===== src/rtl/color_manager_config_regs_pkg.sv =====
// Shared definitions for the configuration register block: address map,
// reset codes, FSM state encoding and color table geometry.
package color_manager_config_regs_pkg;

  localparam int C_ADDR_WIDTH = 3;
  localparam int C_DATA_WIDTH = 14;
  localparam int COLOR_WIDTH  = 12;
  localparam int NUM_COLORS   = 4;
  localparam int PTR_WIDTH    = 2;
  localparam int FIELD_WIDTH  = 3;

  localparam logic [C_ADDR_WIDTH-1:0] ADDR_BAUD   = 3'd0;
  localparam logic [C_ADDR_WIDTH-1:0] ADDR_PARITY = 3'd1;
  localparam logic [C_ADDR_WIDTH-1:0] ADDR_STOP   = 3'd2;
  localparam logic [C_ADDR_WIDTH-1:0] ADDR_RES    = 3'd3;
  localparam logic [C_ADDR_WIDTH-1:0] ADDR_QUAD   = 3'd4;
  localparam logic [C_ADDR_WIDTH-1:0] ADDR_COLOR  = 3'd5;

  localparam logic [2:0] BAUD_RESET   = 3'd2;  // 9600 baud
  localparam logic [1:0] PARITY_RESET = 2'd0;
  localparam logic       STOP_RESET   = 1'b0;
  localparam logic [1:0] RES_RESET    = 2'd0;
  localparam logic [1:0] QUAD_RESET   = 2'd0;

  typedef enum logic [1:0] {
    ST_IDLE      = 2'd0,
    ST_WAIT_UART = 2'd1,
    ST_WAIT_VGA  = 2'd2,
    ST_COMMIT    = 2'd3
  } state_e;

  // Only the low three data bits matter for any deferred field.
  typedef struct packed {
    logic [C_ADDR_WIDTH-1:0] addr;
    logic [FIELD_WIDTH-1:0]  field;
  } shadow_t;

  function automatic logic is_uart_addr(input logic [C_ADDR_WIDTH-1:0] addr);
    return (addr == ADDR_BAUD) || (addr == ADDR_PARITY) || (addr == ADDR_STOP);
  endfunction

endpackage


===== src/rtl/color_manager_wait_timer.sv =====
// Saturating wait counter; timeout_o is high once the count reaches
// TIMEOUT_CYCLES-1 and stays there until cleared.
module color_manager_wait_timer #(
  parameter int TIMEOUT_CYCLES = 1000000
) (
  input  logic Clk,
  input  logic rst,
  input  logic clear_i,
  input  logic en_i,
  output logic timeout_o
);

  localparam int CNT_W = (TIMEOUT_CYCLES > 2) ? $clog2(TIMEOUT_CYCLES) : 1;
  localparam logic [CNT_W-1:0] LAST = CNT_W'(TIMEOUT_CYCLES - 1);

  logic [CNT_W-1:0] cnt_q, cnt_d;

  assign timeout_o = (cnt_q == LAST);

  always_comb begin
    cnt_d = cnt_q;
    if (clear_i) begin
      cnt_d = '0;
    end else if (en_i && !timeout_o) begin
      cnt_d = cnt_q + 1'b1;
    end
  end

  always_ff @(posedge Clk) begin
    if (rst) begin
      cnt_q <= '0;
    end else begin
      cnt_q <= cnt_d;
    end
  end

endmodule


===== src/rtl/color_manager_config_regs.sv =====
// Live UART/VGA configuration registers and color table; UART fields commit
// only while the UART is idle, VGA fields only at a frame boundary.
module color_manager_config_regs
  import color_manager_config_regs_pkg::*;
#(
  parameter int TIMEOUT_CYCLES = 1000000
) (
  input  logic                            Clk,
  input  logic                            rst,
  input  logic [C_ADDR_WIDTH-1:0]         C_Addr,
  input  logic [C_DATA_WIDTH-1:0]         C_Data,
  input  logic                            C_Valid,
  output logic                            C_Rdy,
  input  logic                            Uart_Busy,
  input  logic                            Vga_Frame_End,
  output logic [2:0]                      Baud_Sel,
  output logic [1:0]                      Parity_Sel,
  output logic                            Stop_Sel,
  output logic                            Uart_Cfg_Update,
  output logic [1:0]                      Res_Sel,
  output logic [1:0]                      Quad_Sel,
  output logic                            Vga_Cfg_Update,
  output logic [NUM_COLORS*COLOR_WIDTH-1:0] Color_Table,
  output logic [PTR_WIDTH-1:0]            Color_Wr_Ptr,
  output logic                            Addr_Error,
  output logic                            Apply_Timeout
);

  state_e  state_q, state_d;
  shadow_t shadow_q, shadow_d;

  logic                 c_rdy_q;
  logic [2:0]           baud_q;
  logic [1:0]           parity_q;
  logic                 stop_q;
  logic [1:0]           res_q;
  logic [1:0]           quad_q;
  logic                 uart_upd_q;
  logic                 vga_upd_q;
  logic                 addr_err_q, addr_err_d;
  logic                 timeout_q;
  logic [PTR_WIDTH-1:0] ptr_q;

  logic commit_en;
  logic forced;
  logic color_we;
  logic timer_clr;
  logic timer_en;
  logic timer_expired;

  // The top data bits are never consumed by any field or color entry.
  logic unused_data_bits;
  assign unused_data_bits = ^C_Data[C_DATA_WIDTH-1:COLOR_WIDTH];

  color_manager_wait_timer #(
    .TIMEOUT_CYCLES(TIMEOUT_CYCLES)
  ) u_wait_timer (
    .Clk      (Clk),
    .rst      (rst),
    .clear_i  (timer_clr),
    .en_i     (timer_en),
    .timeout_o(timer_expired)
  );

  always_comb begin
    state_d    = state_q;
    shadow_d   = shadow_q;
    commit_en  = 1'b0;
    forced     = 1'b0;
    color_we   = 1'b0;
    addr_err_d = 1'b0;
    timer_clr  = 1'b1;
    timer_en   = 1'b0;
    unique case (state_q)
      ST_IDLE: begin
        if (C_Valid) begin
          case (C_Addr)
            ADDR_BAUD, ADDR_PARITY, ADDR_STOP: begin
              shadow_d = '{addr: C_Addr, field: C_Data[FIELD_WIDTH-1:0]};
              state_d  = ST_WAIT_UART;
            end
            ADDR_RES, ADDR_QUAD: begin
              shadow_d = '{addr: C_Addr, field: C_Data[FIELD_WIDTH-1:0]};
              state_d  = ST_WAIT_VGA;
            end
            ADDR_COLOR: color_we = 1'b1;
            default:    addr_err_d = 1'b1;
          endcase
        end
      end
      ST_WAIT_UART: begin
        timer_clr = 1'b0;
        if (!Uart_Busy) begin
          state_d   = ST_COMMIT;
          commit_en = 1'b1;
        end else if (timer_expired) begin
          state_d   = ST_COMMIT;
          commit_en = 1'b1;
          forced    = 1'b1;
        end else begin
          timer_en = 1'b1;
        end
      end
      ST_WAIT_VGA: begin
        timer_clr = 1'b0;
        // A frame end on the timeout cycle still counts as a normal commit.
        if (Vga_Frame_End) begin
          state_d   = ST_COMMIT;
          commit_en = 1'b1;
        end else if (timer_expired) begin
          state_d   = ST_COMMIT;
          commit_en = 1'b1;
          forced    = 1'b1;
        end else begin
          timer_en = 1'b1;
        end
      end
      ST_COMMIT: begin
        state_d = ST_IDLE;
      end
      default: state_d = ST_IDLE;
    endcase
  end

  // Active registers and pulses are loaded on the edge entering COMMIT so
  // they are visible together during the COMMIT cycle.
  always_ff @(posedge Clk) begin
    if (rst) begin
      state_q    <= ST_IDLE;
      shadow_q   <= '0;
      c_rdy_q    <= 1'b1;
      baud_q     <= BAUD_RESET;
      parity_q   <= PARITY_RESET;
      stop_q     <= STOP_RESET;
      res_q      <= RES_RESET;
      quad_q     <= QUAD_RESET;
      uart_upd_q <= 1'b0;
      vga_upd_q  <= 1'b0;
      addr_err_q <= 1'b0;
      timeout_q  <= 1'b0;
      ptr_q      <= '0;
    end else begin
      state_q    <= state_d;
      shadow_q   <= shadow_d;
      c_rdy_q    <= (state_d == ST_IDLE);
      addr_err_q <= addr_err_d;
      uart_upd_q <= commit_en && is_uart_addr(shadow_q.addr);
      vga_upd_q  <= commit_en && !is_uart_addr(shadow_q.addr);
      timeout_q  <= forced;
      if (commit_en) begin
        case (shadow_q.addr)
          ADDR_BAUD:   baud_q   <= shadow_q.field;
          ADDR_PARITY: parity_q <= shadow_q.field[1:0];
          ADDR_STOP:   stop_q   <= shadow_q.field[0];
          ADDR_RES:    res_q    <= shadow_q.field[1:0];
          ADDR_QUAD:   quad_q   <= shadow_q.field[1:0];
          default:     ;
        endcase
      end
      if (commit_en && (shadow_q.addr == ADDR_QUAD)) begin
        ptr_q <= '0;
      end else if (color_we) begin
        ptr_q <= ptr_q + 1'b1;
      end
    end
  end

  generate
    for (genvar gi = 0; gi < NUM_COLORS; gi++) begin : g_color
      logic [COLOR_WIDTH-1:0] entry_q;
      always_ff @(posedge Clk) begin
        if (rst) begin
          entry_q <= '0;
        end else if (color_we && (ptr_q == PTR_WIDTH'(gi))) begin
          entry_q <= C_Data[COLOR_WIDTH-1:0];
        end
      end
      assign Color_Table[gi*COLOR_WIDTH +: COLOR_WIDTH] = entry_q;
    end
  endgenerate

  assign C_Rdy           = c_rdy_q;
  assign Baud_Sel        = baud_q;
  assign Parity_Sel      = parity_q;
  assign Stop_Sel        = stop_q;
  assign Uart_Cfg_Update = uart_upd_q;
  assign Res_Sel         = res_q;
  assign Quad_Sel        = quad_q;
  assign Vga_Cfg_Update  = vga_upd_q;
  assign Color_Wr_Ptr    = ptr_q;
  assign Addr_Error      = addr_err_q;
  assign Apply_Timeout   = timeout_q;

endmodule


===== config.mk =====
export PLATFORM = ihp-sg13g2
export DESIGN_NAME = color_manager_config_regs
export DESIGN_NICKNAME = d
export VERILOG_FILES = /design/src/rtl/color_manager_config_regs_pkg.sv /design/src/rtl/color_manager_wait_timer.sv /design/src/rtl/color_manager_config_regs.sv
export SDC_FILE = /design/constraint.sdc
export NUM_CORES = 1
export LEC_CHECK = 0
export BUFFER_PORTS_ARGS = -buffer_cell sg13g2_buf_2
export CAP_MARGIN = 0
export CELL_PAD_IN_SITES_DETAIL_PLACEMENT = 2
export CELL_PAD_IN_SITES_GLOBAL_PLACEMENT = 2
export CORE_MARGIN = 25
export CORE_UTILIZATION = 37
export DETAILED_ROUTE_END_ITERATION = 10
export GPL_ROUTABILITY_DRIVEN = 0
export PLACE_DENSITY = 0.8
export RECOVER_POWER = 25
export SLEW_MARGIN = 40
export SYNTH_ARGS = -nofsm -noshare
export SYNTH_HDL_FRONTEND = slang
export SYNTH_SLANG_ARGS = --single-unit

===== constraint.sdc =====
create_clock -name Clk -period 1.8 [get_ports Clk]
set_input_delay 0 -clock Clk [delete_from_list [all_inputs] [get_ports Clk]]
set_output_delay 0 -clock Clk [all_outputs]
set_load 0.005 [all_outputs]

==> summary.txt, run 1 <==
Die
  – Row count: 37
  – Number of top-level pins: 87
  – Starting Density: 0.385
  – Core area: 0.0202 mm²
  – N_taps: 0
  – Die X: 195 µm
  – Die Area: 0.0381 mm²
  – Die height: 195 µm

Run status
  – Status: finished with violations
  – Failing checks: fanout limit

CTS
  – TritonCTS clock tree: built
  – Clk root buf: buf_8
  – Clk slew on worst S/H paths: 0.03 ns
  – Max Buffers Root-to-Sink: 2
  – Clk sink count: 93
  – Num CTS Buffers: 17
  – # H-tree levels: 4
  – Clock Latency Late Sink: 0.30 ns

Power
  – Leak: 653 nW
  – Power per cell area: 492 mW/mm²
  – Worst IR Drop VDD: 0.00481 V

Detailed routing
  – Overall routed net length: 18500 µm
  – DRT iter0 DRCs: 134
  – Via density: 5.31
  – DRT Pass-1 Iters: 4
  – DRC: 0
  – Via count: 3551
  – Routed length per instance: 27.7 µm
  – Routed Antenna Nets: 0

Flow run
  – Max-Cap Viols: 0

Logic synthesis
  – Synth Area per Inst: 17.3 µm²
  – Cell variety after synth: 28
  – Ys Warns: 1
  – Seq cells post-synth: 93
  – Seq/Total Area, Yosys: 0.585
  – Post-Synthesis Cells: 451
  – Synth Cell Area: 0.00779 mm²

Critical path
  – Worst-path fanout max: 8
  – Crit start category: flip-flop
  – Critical path, cell by cell: nor2_2 -> nand2_1 -> nor4_1 -> buf_1 -> nand2b_1 -> buf_1 -> nand2_1 -> a21oi_1
  – Crit path required time: 1.97 ns
  – Worst Path Arrival: 1.76 ns
  – CP Class: flip-flop to flip-flop
  – CP endpoint kind: flip-flop
  – Max incr delay on CP: 0.23 ns
  – Critical path's slowest cell: dfrbpq_1

Cells and area
  – Most frequent cells in the layout: nand2_1, dfrbpq_1, tiehi
  – Diodes inserted: 0
  – Fraction of layout cells with a size suffix above 1: 0.105
  – Commonest non-fill, non-tap cell in the layout: nand2_1
  – Cell area after layout: 0.0102 mm²
  – Util after Layout: 0.507
  – Filler cells: 1312
  – Syn-to-layout area delta: 31.6%
  – Final #Nets: 690

STA
  – Final setup margin: 0.215 ns
  – Final setup viols: 0
  – Worst Max-Slew Pin Slew: 0.408 ns
  – Max-fanout violation count: 1
  – Slew Viols, Final: 0
  – Relative slew slack: 0.837
  – Final period util: 0.881
  – RSZ-0062 raised after global routing: false
  – Hold Vio Cnt, Final: 0
  – Tmin final: 1.58 ns
  – Max Freq: 0.631 GHz
  – Final TNS setup: 0 ns
  – Clock Skew: 0.00634 ns

Placement
  – Area after DPL: 0.00925 mm²
  – DP HPWL: 14400 µm
  – PortBufs: 84
  – Place WS: 0.128 ns

GRT
  – Global route overflow: 0
  – GRT Overall Usage: 0.0665
  – First-pass GRT wire length: 29000 µm
  – Largest net degree at the start of global routing: 17
  – Initial antenna violation count: 0
  – Vias in the first global route: 3935

Hold path
  – Hold WC Path Type: input pin to flip-flop
[final cells by class]
class | count | area [µm²] | area share
sequential | 93 | 4560 | 0.445
clock buffer | 17 | 749 | 0.0731
timing repair buffer | 130 | 1200 | 0.117
inverter | 12 | 65.3 | 0.00637
multi-input combinational | 321 | 2980 | 0.291
clock inverter | 3 | 16.3 | 0.00159
tie | 93 | 675 | 0.0659
[critical path: cells and delay by family, from the launching register on]
family	cells	cell delay [ns]
flops	1	0.23
compound gates	1	0.07
simple gates	5	0.78
buf+inv	2	0.37
[cells in the mapped netlist]
cell / number / area (µm²)
nand2_1: 110 / 798
a22oi_1: 1 / 10.8
buf_1: 21 / 152
inv_1: 12 / 65.3
nor2_1: 28 / 203
or2_1: 4 / 36.3
nand2b_1: 9 / 81.6
and4_1: 3 / 43.5
a221oi_1: 2 / 29.0
nand3_1: 9 / 81.6
nor4_1: 6 / 65.3
a21oi_1: 58 / 526
nor4_2: 1 / 21.8
nor2_2: 1 / 10.9
nor3_1: 12 / 109
nor2b_1: 19 / 172
nand4_1: 3 / 32.7
o21ai_1: 8 / 72.6
xor2_1: 8 / 116
tiehi: 1 / 7.26
nand3b_1: 3 / 38.1
buf_2: 3 / 27.2
mux2_1: 13 / 236
xnor2_1: 13 / 189
and3_1: 1 / 12.7
dfrbpq_1: 93 / 4560
a21o_1: 3 / 38.1
and2_1: 6 / 54.4
[kinds of logic after synthesis]
group,Yosys count,synth area share
simple gates,215,0.226
compound gates,72,0.0869
other cells,1,0.000932
buf+inv,36,0.0315
xor+xnor,21,0.0391
mux,13,0.0303
flops,93,0.585
[through the flow]
stage | power (W) | instances | hold WS (ns)
6_report | 0.00504 | 669 | 0.0203
5_1_grt | 0.00518 | 669 | 0.0500
4_1_cts | 0.00506 | 667 | 0.00569
3_5_place_dp | 0.00306 | 630 | 0.210
3_3_place_gp | 0.00305 | 630 | 0.200
2_1_floorplan | 0.00298 | 543 | 0.0972
[what timing repair did]
| action | CTS | global route |
|---|---|---|
| gates resized for setup | 0 | 2 |
| setup buffers | 0 | 2 |
| endpoints found under the setup margin | 0 | 20 |
| hold endpoints to repair | 56 | 0 |
| hold buffers | 17 | 0 |
[registers in the layout, summed over array words and instances, names as in the netlist, 3 cells and up]
name	flops
shadow_q	6
Baud_Sel	3
g_color.entry_q	48
u_wait_timer.cnt_q	20
[power by group]
part / switching, W / internal, W
Clock: 0.000644 / 0.00133
Combinational: 0.000126 / 0.0000857
Sequential: 0.0000153 / 0.00283
Total: 0.000786 / 0.00425
[final timing paths]
check | from | to | cells past startpoint | slack [ns]
worst min register to register | g_color[3].entry_q[4]$_SDFFE_PP0P_ | g_color[3].entry_q[4]$_SDFFE_PP0P_ | 2 | 0.30
worst max register to register | state_q[1]$_SDFF_PP0_ | g_color[0].entry_q[8]$_SDFFE_PP0P_ | 8 | 0.22
worst min-delay path | Uart_Busy | Uart_Cfg_Update$_SDFF_PP0_ | 4 | 0.02
worst max-delay path | state_q[1]$_SDFF_PP0_ | g_color[0].entry_q[8]$_SDFFE_PP0P_ | 8 | 0.22
[per-layer routing]
layer / vias up / GRT usage / routed length (µm) / part of all wire
Metal3: 17 / 0.0930 / 7180 / 0.39
Metal2: 1624 / 0.183 / 11200 / 0.61
Metal5: - / 0 / 0 / 0
Metal1: 1910 / - / - / -
Metal4: 0 / 0 / 130 / 0.0070
Power figures use the tool's default switching activity.
==> inputs of run 2 (changes only) <==
==> constraint.sdc (replaced) <==
create_clock -name Clk -period 1.8 [get_ports Clk]
set_input_delay 0.18 -clock Clk [delete_from_list [all_inputs] [get_ports Clk]]
set_output_delay 0.18 -clock Clk [all_outputs]
set_load 0.005 [all_outputs]
==> run 2 against run 1 <==
The run still ends with fanout limit unresolved. Total power decreased by 0.79%. Critical path type unchanged. Die area unchanged. Worst setup slack got worse by 0.035 ns. Largest cell class unchanged. Worst hold slack improved by 0.064 ns. Sequential share of layout area increased by 1.2 points. Sequential power about the same. Global-route usage decreased by 0.18 points. Flip-flop and latch count unchanged.
==> summary.txt, run 2 (same netlist as run 1, synthesis figures left out) <==
Die
  – Die X: 195 µm (unchanged)
  – N_taps: 0 (unchanged)
  – Row count: 37 (unchanged)
  – Die height: 195 µm (unchanged)
  – Core area: 0.0202 mm² (unchanged)
  – Die Area: 0.0381 mm² (unchanged)
  – Starting Density: 0.385 (unchanged)
  – Number of top-level pins: 87 (unchanged)

CTS
  – # H-tree levels: 4 (unchanged)
  – Max Buffers Root-to-Sink: 2 (unchanged)
  – Clk root buf: buf_8
  – TritonCTS clock tree: built
  – Clk slew on worst S/H paths: 0.03 ns (about the same)
  – Postcts setup bufs: 0 (unchanged)
  – Clock Latency Late Sink: 0.30 ns (about the same)
  – Num CTS Buffers: 17 (unchanged)
  – PostCTS Resize Cnt: 0 (unchanged)
  – Clk sink count: 93 (unchanged)
  – Hold buffers post-CTS: 0 (-17)

Hold path
  – Hold WC Path Type: input pin to flip-flop
  – Hold Path Origin: C_Data[8]
  – Hold depth: 3 (-1)
  – Worst Hold End: g_color[0].entry_q[8]$_SDFFE_PP0P_

Critical path
  – Critical path, cell by cell: nor4_1 -> nand4_1 -> a221oi_1 -> and2_1 -> mux2_1
  – Worst r2r dst: Baud_Sel[0]$_SDFFE_PP0P_
  – Crit start category: flip-flop
  – Worst-path fanout max: 6 (-2)
  – Crit path required time: 1.97 ns (about the same)
  – Reg2Reg Setup Slack: 0.18 ns (-0.03 ns)
  – CP Class: flip-flop to flip-flop
  – Worst Path Arrival: 1.79 ns (+0.03 ns)
  – Critical path's slowest cell: a221oi_1
  – CP endpoint kind: flip-flop
  – Reg-to-reg startpoint: u_wait_timer.cnt_q[10]$_SDFFE_PP0P_
  – Cells on worst reg2reg path: 5 (-3)
  – Max incr delay on CP: 0.31 ns (+0.08 ns)

Cells and area
  – Non-filler cells, final: 654 (-2.2%)
  – Filler cells: 1317 (+0.38%)
  – Util after Layout: 0.494 (-0.0129)
  – Number of flip-flops in the largest register: 48 (unchanged)
  – Commonest non-fill, non-tap cell in the layout: nand2_1
  – Fraction of layout cells with a size suffix above 1: 0.109 (+0.00393)
  – Top reg by flops: g_color.entry_q
  – Largest regs: g_color.entry_q (48), u_wait_timer.cnt_q (20), shadow_q (6)
  – Diodes inserted: 0 (unchanged)
  – Final #Nets: 675 (-2.2%)
  – Syn-to-layout area delta: 28.2%
  – Most frequent cells in the layout: nand2_1, dfrbpq_1, tiehi

Placement
  – DP HPWL: 14400 µm (+0.43%)
  – Placed insts: 634 (+0.63%)
  – PortBufs: 84 (unchanged)

GRT
  – Largest net degree at the start of global routing: 17 (unchanged)
  – GRT Overall Usage: 0.0646 (-0.00183)
  – First-pass GRT wire length: 28000 µm (-3.5%)
  – Initial antenna violation count: 0 (unchanged)
  – Global route overflow: 0 (unchanged)
  – Vias in the first global route: 3912 (-0.58%)

STA
  – Final TNS setup: 0 ns (unchanged)
  – Relative slew slack: 0.825 (-0.0125)
  – Max Freq: 0.617 GHz (-2.1%)
  – Tmin final: 1.62 ns (+0.0347 ns)
  – RSZ-0062 raised after global routing: false
  – Final period util: 0.900 (+0.0193)
  – Hold Vio Cnt, Final: 0 (unchanged)
  – Max-fanout violation count: 1 (unchanged)
  – Clock Skew: 0.00619 ns (-0.000148 ns)
  – Final setup viols: 0 (unchanged)
  – Slew Viols, Final: 0 (unchanged)
  – Worst Max-Slew Pin Slew: 0.440 ns (+0.0313 ns)

Detailed routing
  – Via density: 5.25 (-1.2%)
  – Metal4 wire len: 24 µm (-82%)
  – DRT iter0 DRCs: 129 (-3.7%)
  – Metal2 wire length: 10700 µm (-4.3%)
  – DRC: 0 (unchanged)
  – Metal3 wire length: 7120 µm (-0.78%)
  – Via count: 3431 (-3.4%)
  – Overall routed net length: 17900 µm (-3.5%)
  – DRT Pass-1 Iters: 4 (unchanged)
  – Routed Antenna Nets: 0 (unchanged)
  – Routed length per instance: 27.3 µm (-1.2%)

Power
  – Leak: 666 nW (+2.0%)
  – Power per cell area: 500 mW/mm² (+1.8%)
  – Total Power: 0.00500 W (-0.79%)
  – Worst IR Drop VDD: 0.00679 V (+41%)

Run status
  – Status: finished with violations
  – Failing checks: fanout limit

Flow run
  – Max-Cap Viols: 0 (unchanged)
-- run 2: per-layer routing --
layer,vias up,share of wire,global-route usage
Metal1,1874,-,-
Metal2,1547,0.60,0.172
Metal3,10,0.40,0.0949
Metal4,0,0.0013,0
Metal5,-,0,0
-- run 2: stage by stage --
step	hold WS [ns]	setup slack, ns	area, µm²
2_1_floorplan	0.266	0.460	8460
3_3_place_gp	0.286	0.206	9280
3_5_place_dp	0.292	0.178	9280
4_1_cts	0.0529	0.155	10100
5_1_grt	0.0631	0.000485	9990
6_report	0.0846	0.180	9990
-- run 2: how the worst max path moves through the flow --
stage / start / to / slack (ns) / depth (start not counted)
4_1_cts: u_wait_timer.cnt_q[10]$_SDFFE_PP0P_ / Baud_Sel[0]$_SDFFE_PP0P_ / 0.15 / 5
2_1_floorplan: u_wait_timer.cnt_q[2]$_SDFFE_PP0P_ / Baud_Sel[0]$_SDFFE_PP0P_ / 0.46 / 6
6_report: u_wait_timer.cnt_q[10]$_SDFFE_PP0P_ / Baud_Sel[0]$_SDFFE_PP0P_ / 0.18 / 5
5_1_grt: u_wait_timer.cnt_q[8]$_SDFFE_PP0P_ / Parity_Sel[1]$_SDFFE_PP0P_ / 0.0005 / 6
3_5_place_dp: state_q[1]$_SDFF_PP0_ / g_color[0].entry_q[4]$_SDFFE_PP0P_ / 0.18 / 8
3_3_place_gp: u_wait_timer.cnt_q[6]$_SDFFE_PP0P_ / Baud_Sel[2]$_SDFFE_PP0P_ / 0.21 / 6
-- run 2: power by group --
group | internal, W | switching [W] | total (W)
sequential | 0.00283 | 0.0000160 | 0.00285
combinational | 0.0000673 | 0.000121 | 0.000188
clock | 0.00133 | 0.000628 | 0.00196
total | 0.00423 | 0.000765 | 0.00500
-- run 2: area by class of cell --
type	count	area, µm²	area share
Timing Repair Buffer	115	942	0.0943
Multi-Input combinational cell	321	2980	0.299
Inverter	12	65.3	0.00654
Tie cell	93	675	0.0676
Sequential cell	93	4560	0.456
Clock inverter	3	16.3	0.00164
Clock buffer	17	749	0.0750
-- run 2: worst max-delay path: cells and delay by family (launching register included) --
kind / cells / cell delay [ns]
mux: 1 / 0.18
compound gates: 1 / 0.31
simple gates: 3 / 0.79
flops: 1 / 0.23
==> inputs of run 3 (changes only) <==
- CORE_ASPECT_RATIO: not set -> 1.75
- clock period: 1.8 -> 1.7 ns (I/O delays scaled with it)
==> run 3 against run 2 <==
The run still ends with fanout limit unresolved. Wire length rose by 6.6%. Clock power up 7%. Total power rose by 6.3%. Critical path depth rose by 2. Largest cell class unchanged. First-iteration DRC count grew 16%. Flip-flop and latch count is the same. Critical endpoint unchanged. Non-clock buffer count increased by 10. Worst setup slack better by 0.0079 ns. Via count grew 4.0%.
==> summary.txt, run 3 (same netlist as run 1, synthesis figures left out) <==
Power
  – Worst IR Drop VDD: 0.00601 V (-11%)
  – P_int: 0.00448 W (+5.9%)
  – Power per cell area: 528 mW/mm² (+5.6%)
  – Sequential share of power: 0.567 (-0.003)
  – Clock power frac: 0.393 (about the same)
  – Sw Pwr: 0.000831 W (+8.7%)
  – Switching fraction of total power: 0.156 (+0.00343)
  – Leak: 686 nW (+3.0%)
  – Total Power: 0.00531 W (+6.3%)
  – Logic pwr share: 0.040 (+0.002)

STA
  – Tmin final: 1.51 ns (-0.108 ns)
  – Final setup viols: 0 (unchanged)
  – Max Freq: 0.662 GHz (+7.1%)
  – Clock Skew: 0.00507 ns (-0.00112 ns)
  – Hold Vio Cnt, Final: 0 (unchanged)
  – Worst Max-Slew Pin Slew: 0.412 ns (-0.0274 ns)
  – RSZ-0062 raised after global routing: false
  – Max-fanout violation count: 1 (unchanged)
  – Final TNS setup: 0 ns (unchanged)
  – Hold slack final: 0.0526 ns (-0.0320 ns)
  – Final period util: 0.889 (-0.0106)
  – Relative slew slack: 0.836 (+0.0109)
  – Slew Viols, Final: 0 (unchanged)

Run status
  – Failing checks: fanout limit
  – Status: finished with violations

Detailed routing
  – DRT iter0 DRCs: 149 (+16%)
  – Metal4 wire len: 282 µm (+1100%)
  – Overall routed net length: 19000 µm (+6.6%)
  – Metal2 wire length: 11800 µm (+9.9%)
  – Via count: 3567 (+4.0%)
  – Routed length per instance: 28.7 µm (+5.0%)
  – DRT Pass-1 Iters: 5 (+1)
  – Metal3 wire length: 6990 µm (-1.9%)
  – DRC: 0 (unchanged)
  – Routed Antenna Nets: 0 (unchanged)
  – Via density: 5.37 (+2.4%)

GRT
  – Initial antenna violation count: 0 (unchanged)
  – GRT Overall Usage: 0.0688 (+0.00417)
  – Vias in the first global route: 3819 (-2.4%)
  – First-pass GRT wire length: 29000 µm (+3.5%)
  – Largest net degree at the start of global routing: 17 (unchanged)
  – Global route overflow: 0 (unchanged)

Hold path
  – Hold WC Path Type: input pin to flip-flop
  – Hold depth: 2 (-1)
  – Hold Path Origin: rst
  – Worst Hold End: g_color[2].entry_q[1]$_SDFFE_PP0P_

Critical path
  – Cells on worst reg2reg path: 7 (+2)
  – Reg-to-reg startpoint: u_wait_timer.cnt_q[8]$_SDFFE_PP0P_
  – Worst Path Arrival: 1.69 ns (-0.10 ns)
  – Worst r2r dst: Baud_Sel[0]$_SDFFE_PP0P_
  – CP endpoint kind: flip-flop
  – Crit path required time: 1.88 ns (-0.09 ns)
  – Worst-path fanout max: 4 (-2)
  – CP Class: flip-flop to flip-flop
  – Reg2Reg Setup Slack: 0.19 ns (about the same)
  – Crit start category: flip-flop

CTS
  – TritonCTS clock tree: built
  – Max Buffers Root-to-Sink: 2 (unchanged)
  – Clk slew on worst S/H paths: 0.03 ns (about the same)
  – Clk root buf: buf_8
  – # H-tree levels: 4 (unchanged)
  – Postcts setup bufs: 0 (unchanged)
  – Num CTS Buffers: 17 (unchanged)
  – Clock Latency Late Sink: 0.30 ns (about the same)
  – Clk sink count: 93 (unchanged)

Die
  – Die Area: 0.0386 mm² (+1.5%)
  – Die height: 242 µm (+24%)
  – Row count: 50 (+35%)
  – Number of top-level pins: 87 (unchanged)
  – Die X: 160 µm (-18%)
  – Starting Density: 0.378 (-0.00723)
  – Core area: 0.0206 mm² (+1.9%)
  – N_taps: 0 (unchanged)

Cells and area
  – Commonest non-fill, non-tap cell in the layout: nand2_1
  – Final #Nets: 685 (+1.5%)
  – Filler cells: 1344 (+2.1%)
  – Fraction of layout cells with a size suffix above 1: 0.108 (-0.000129)
  – Syn-to-layout area delta: 29.2%
  – Top reg by flops: g_color.entry_q
  – Number of flip-flops in the largest register: 48 (unchanged)
  – Most frequent cells in the layout: nand2_1, dfrbpq_1, tiehi
  – Diodes inserted: 0 (unchanged)
  – Largest regs: g_color.entry_q (48), u_wait_timer.cnt_q (20), shadow_q (6)

Placement
  – PortBufs: 84 (unchanged)
  – DP HPWL: 15600 µm (+8.2%)

Flow run
  – Max-Cap Viols: 0 (unchanged)
## run 3: cell types whose count changed in the layout (fill, tap and decap cells not counted)
cell | previous run | this run
a21oi_2 | 0 | 1
nor4_1 | 6 | 5
a21oi_1 | 58 | 57
nor4_2 | 1 | 2
buf_8 | 2 | 1
buf_1 | 64 | 75
## run 3: how the worst max path moves through the flow
stage | from | endpoint | slack, ns | depth (start not counted)
floorplan | u_wait_timer.cnt_q[2]$_SDFFE_PP0P_ | Baud_Sel[0]$_SDFFE_PP0P_ | 0.36 | 6
finish | u_wait_timer.cnt_q[8]$_SDFFE_PP0P_ | Baud_Sel[0]$_SDFFE_PP0P_ | 0.19 | 7
global placement | u_wait_timer.cnt_q[8]$_SDFFE_PP0P_ | Quad_Sel[0]$_SDFFE_PP0P_ | 0.18 | 7
global route | u_wait_timer.cnt_q[8]$_SDFFE_PP0P_ | Parity_Sel[0]$_SDFFE_PP0P_ | 0.02 | 7
CTS | state_q[1]$_SDFF_PP0_ | g_color[2].entry_q[4]$_SDFFE_PP0P_ | 0.08 | 7
detailed placement | state_q[1]$_SDFF_PP0_ | g_color[2].entry_q[4]$_SDFFE_PP0P_ | 0.09 | 7
## run 3: critical path, stage by stage, from the launching register on
cell	delay, ns
dfrbpq_1	0.20
nand2b_1	0.10
nor4_1	0.23
nand4_1	0.21
a221oi_1	0.17
buf_1	0.13
and2_1	0.17
mux2_1	0.18
## run 3: layer usage
layer,vias to the layer above,global-route usage,part of all wire
Metal1,1902,-,-
Metal2,1628,0.202,0.62
Metal3,37,0.0871,0.37
Metal4,0,0,0.015
Metal5,-,0,0
## run 3: power by group through the flow
stage                     sequential [W]  clock [W]  combinational (W)
after floorplan                  0.00304          0           0.000123
after global placement           0.00304          0           0.000204
final                            0.00301    0.00209           0.000212
after CTS                        0.00301    0.00212           0.000212
after detailed placement         0.00304          0           0.000210
after global routing             0.00302    0.00220           0.000240
## run 3: layout make-up
type                    count  area [µm²]  area share
multi-input cells         321        3000       0.298
clock buffers              17         749      0.0745
flip-flops and latches     93        4560       0.453
tie cells                  93         675      0.0671
clock inverters             3        16.3     0.00162
inverters                  12        65.3     0.00649
repair buffers            125         998      0.0992
## run 3: timing repair
| action | 4_1_cts | 5_1_grt |
|---|---|---|
| hold buffers | 0 | 0 |
| setup endpoints to repair | 0 | 19 |
| endpoints found under the hold margin | 0 | 0 |
| gates resized for setup | 0 | 3 |
## run 3: per-stage QoR
stage / area, µm² / setup slack (ns) / instances / utilization
final: 10100 / 0.188 / 664 / 0.488
after floorplan: 8460 / 0.360 / 543 / -
after CTS: 10100 / 0.0823 / 664 / 0.491
after detailed placement: 9340 / 0.0889 / 644 / 0.454
after global placement: 9340 / 0.177 / 644 / 0.454
after global routing: 10100 / 0.0171 / 664 / 0.488
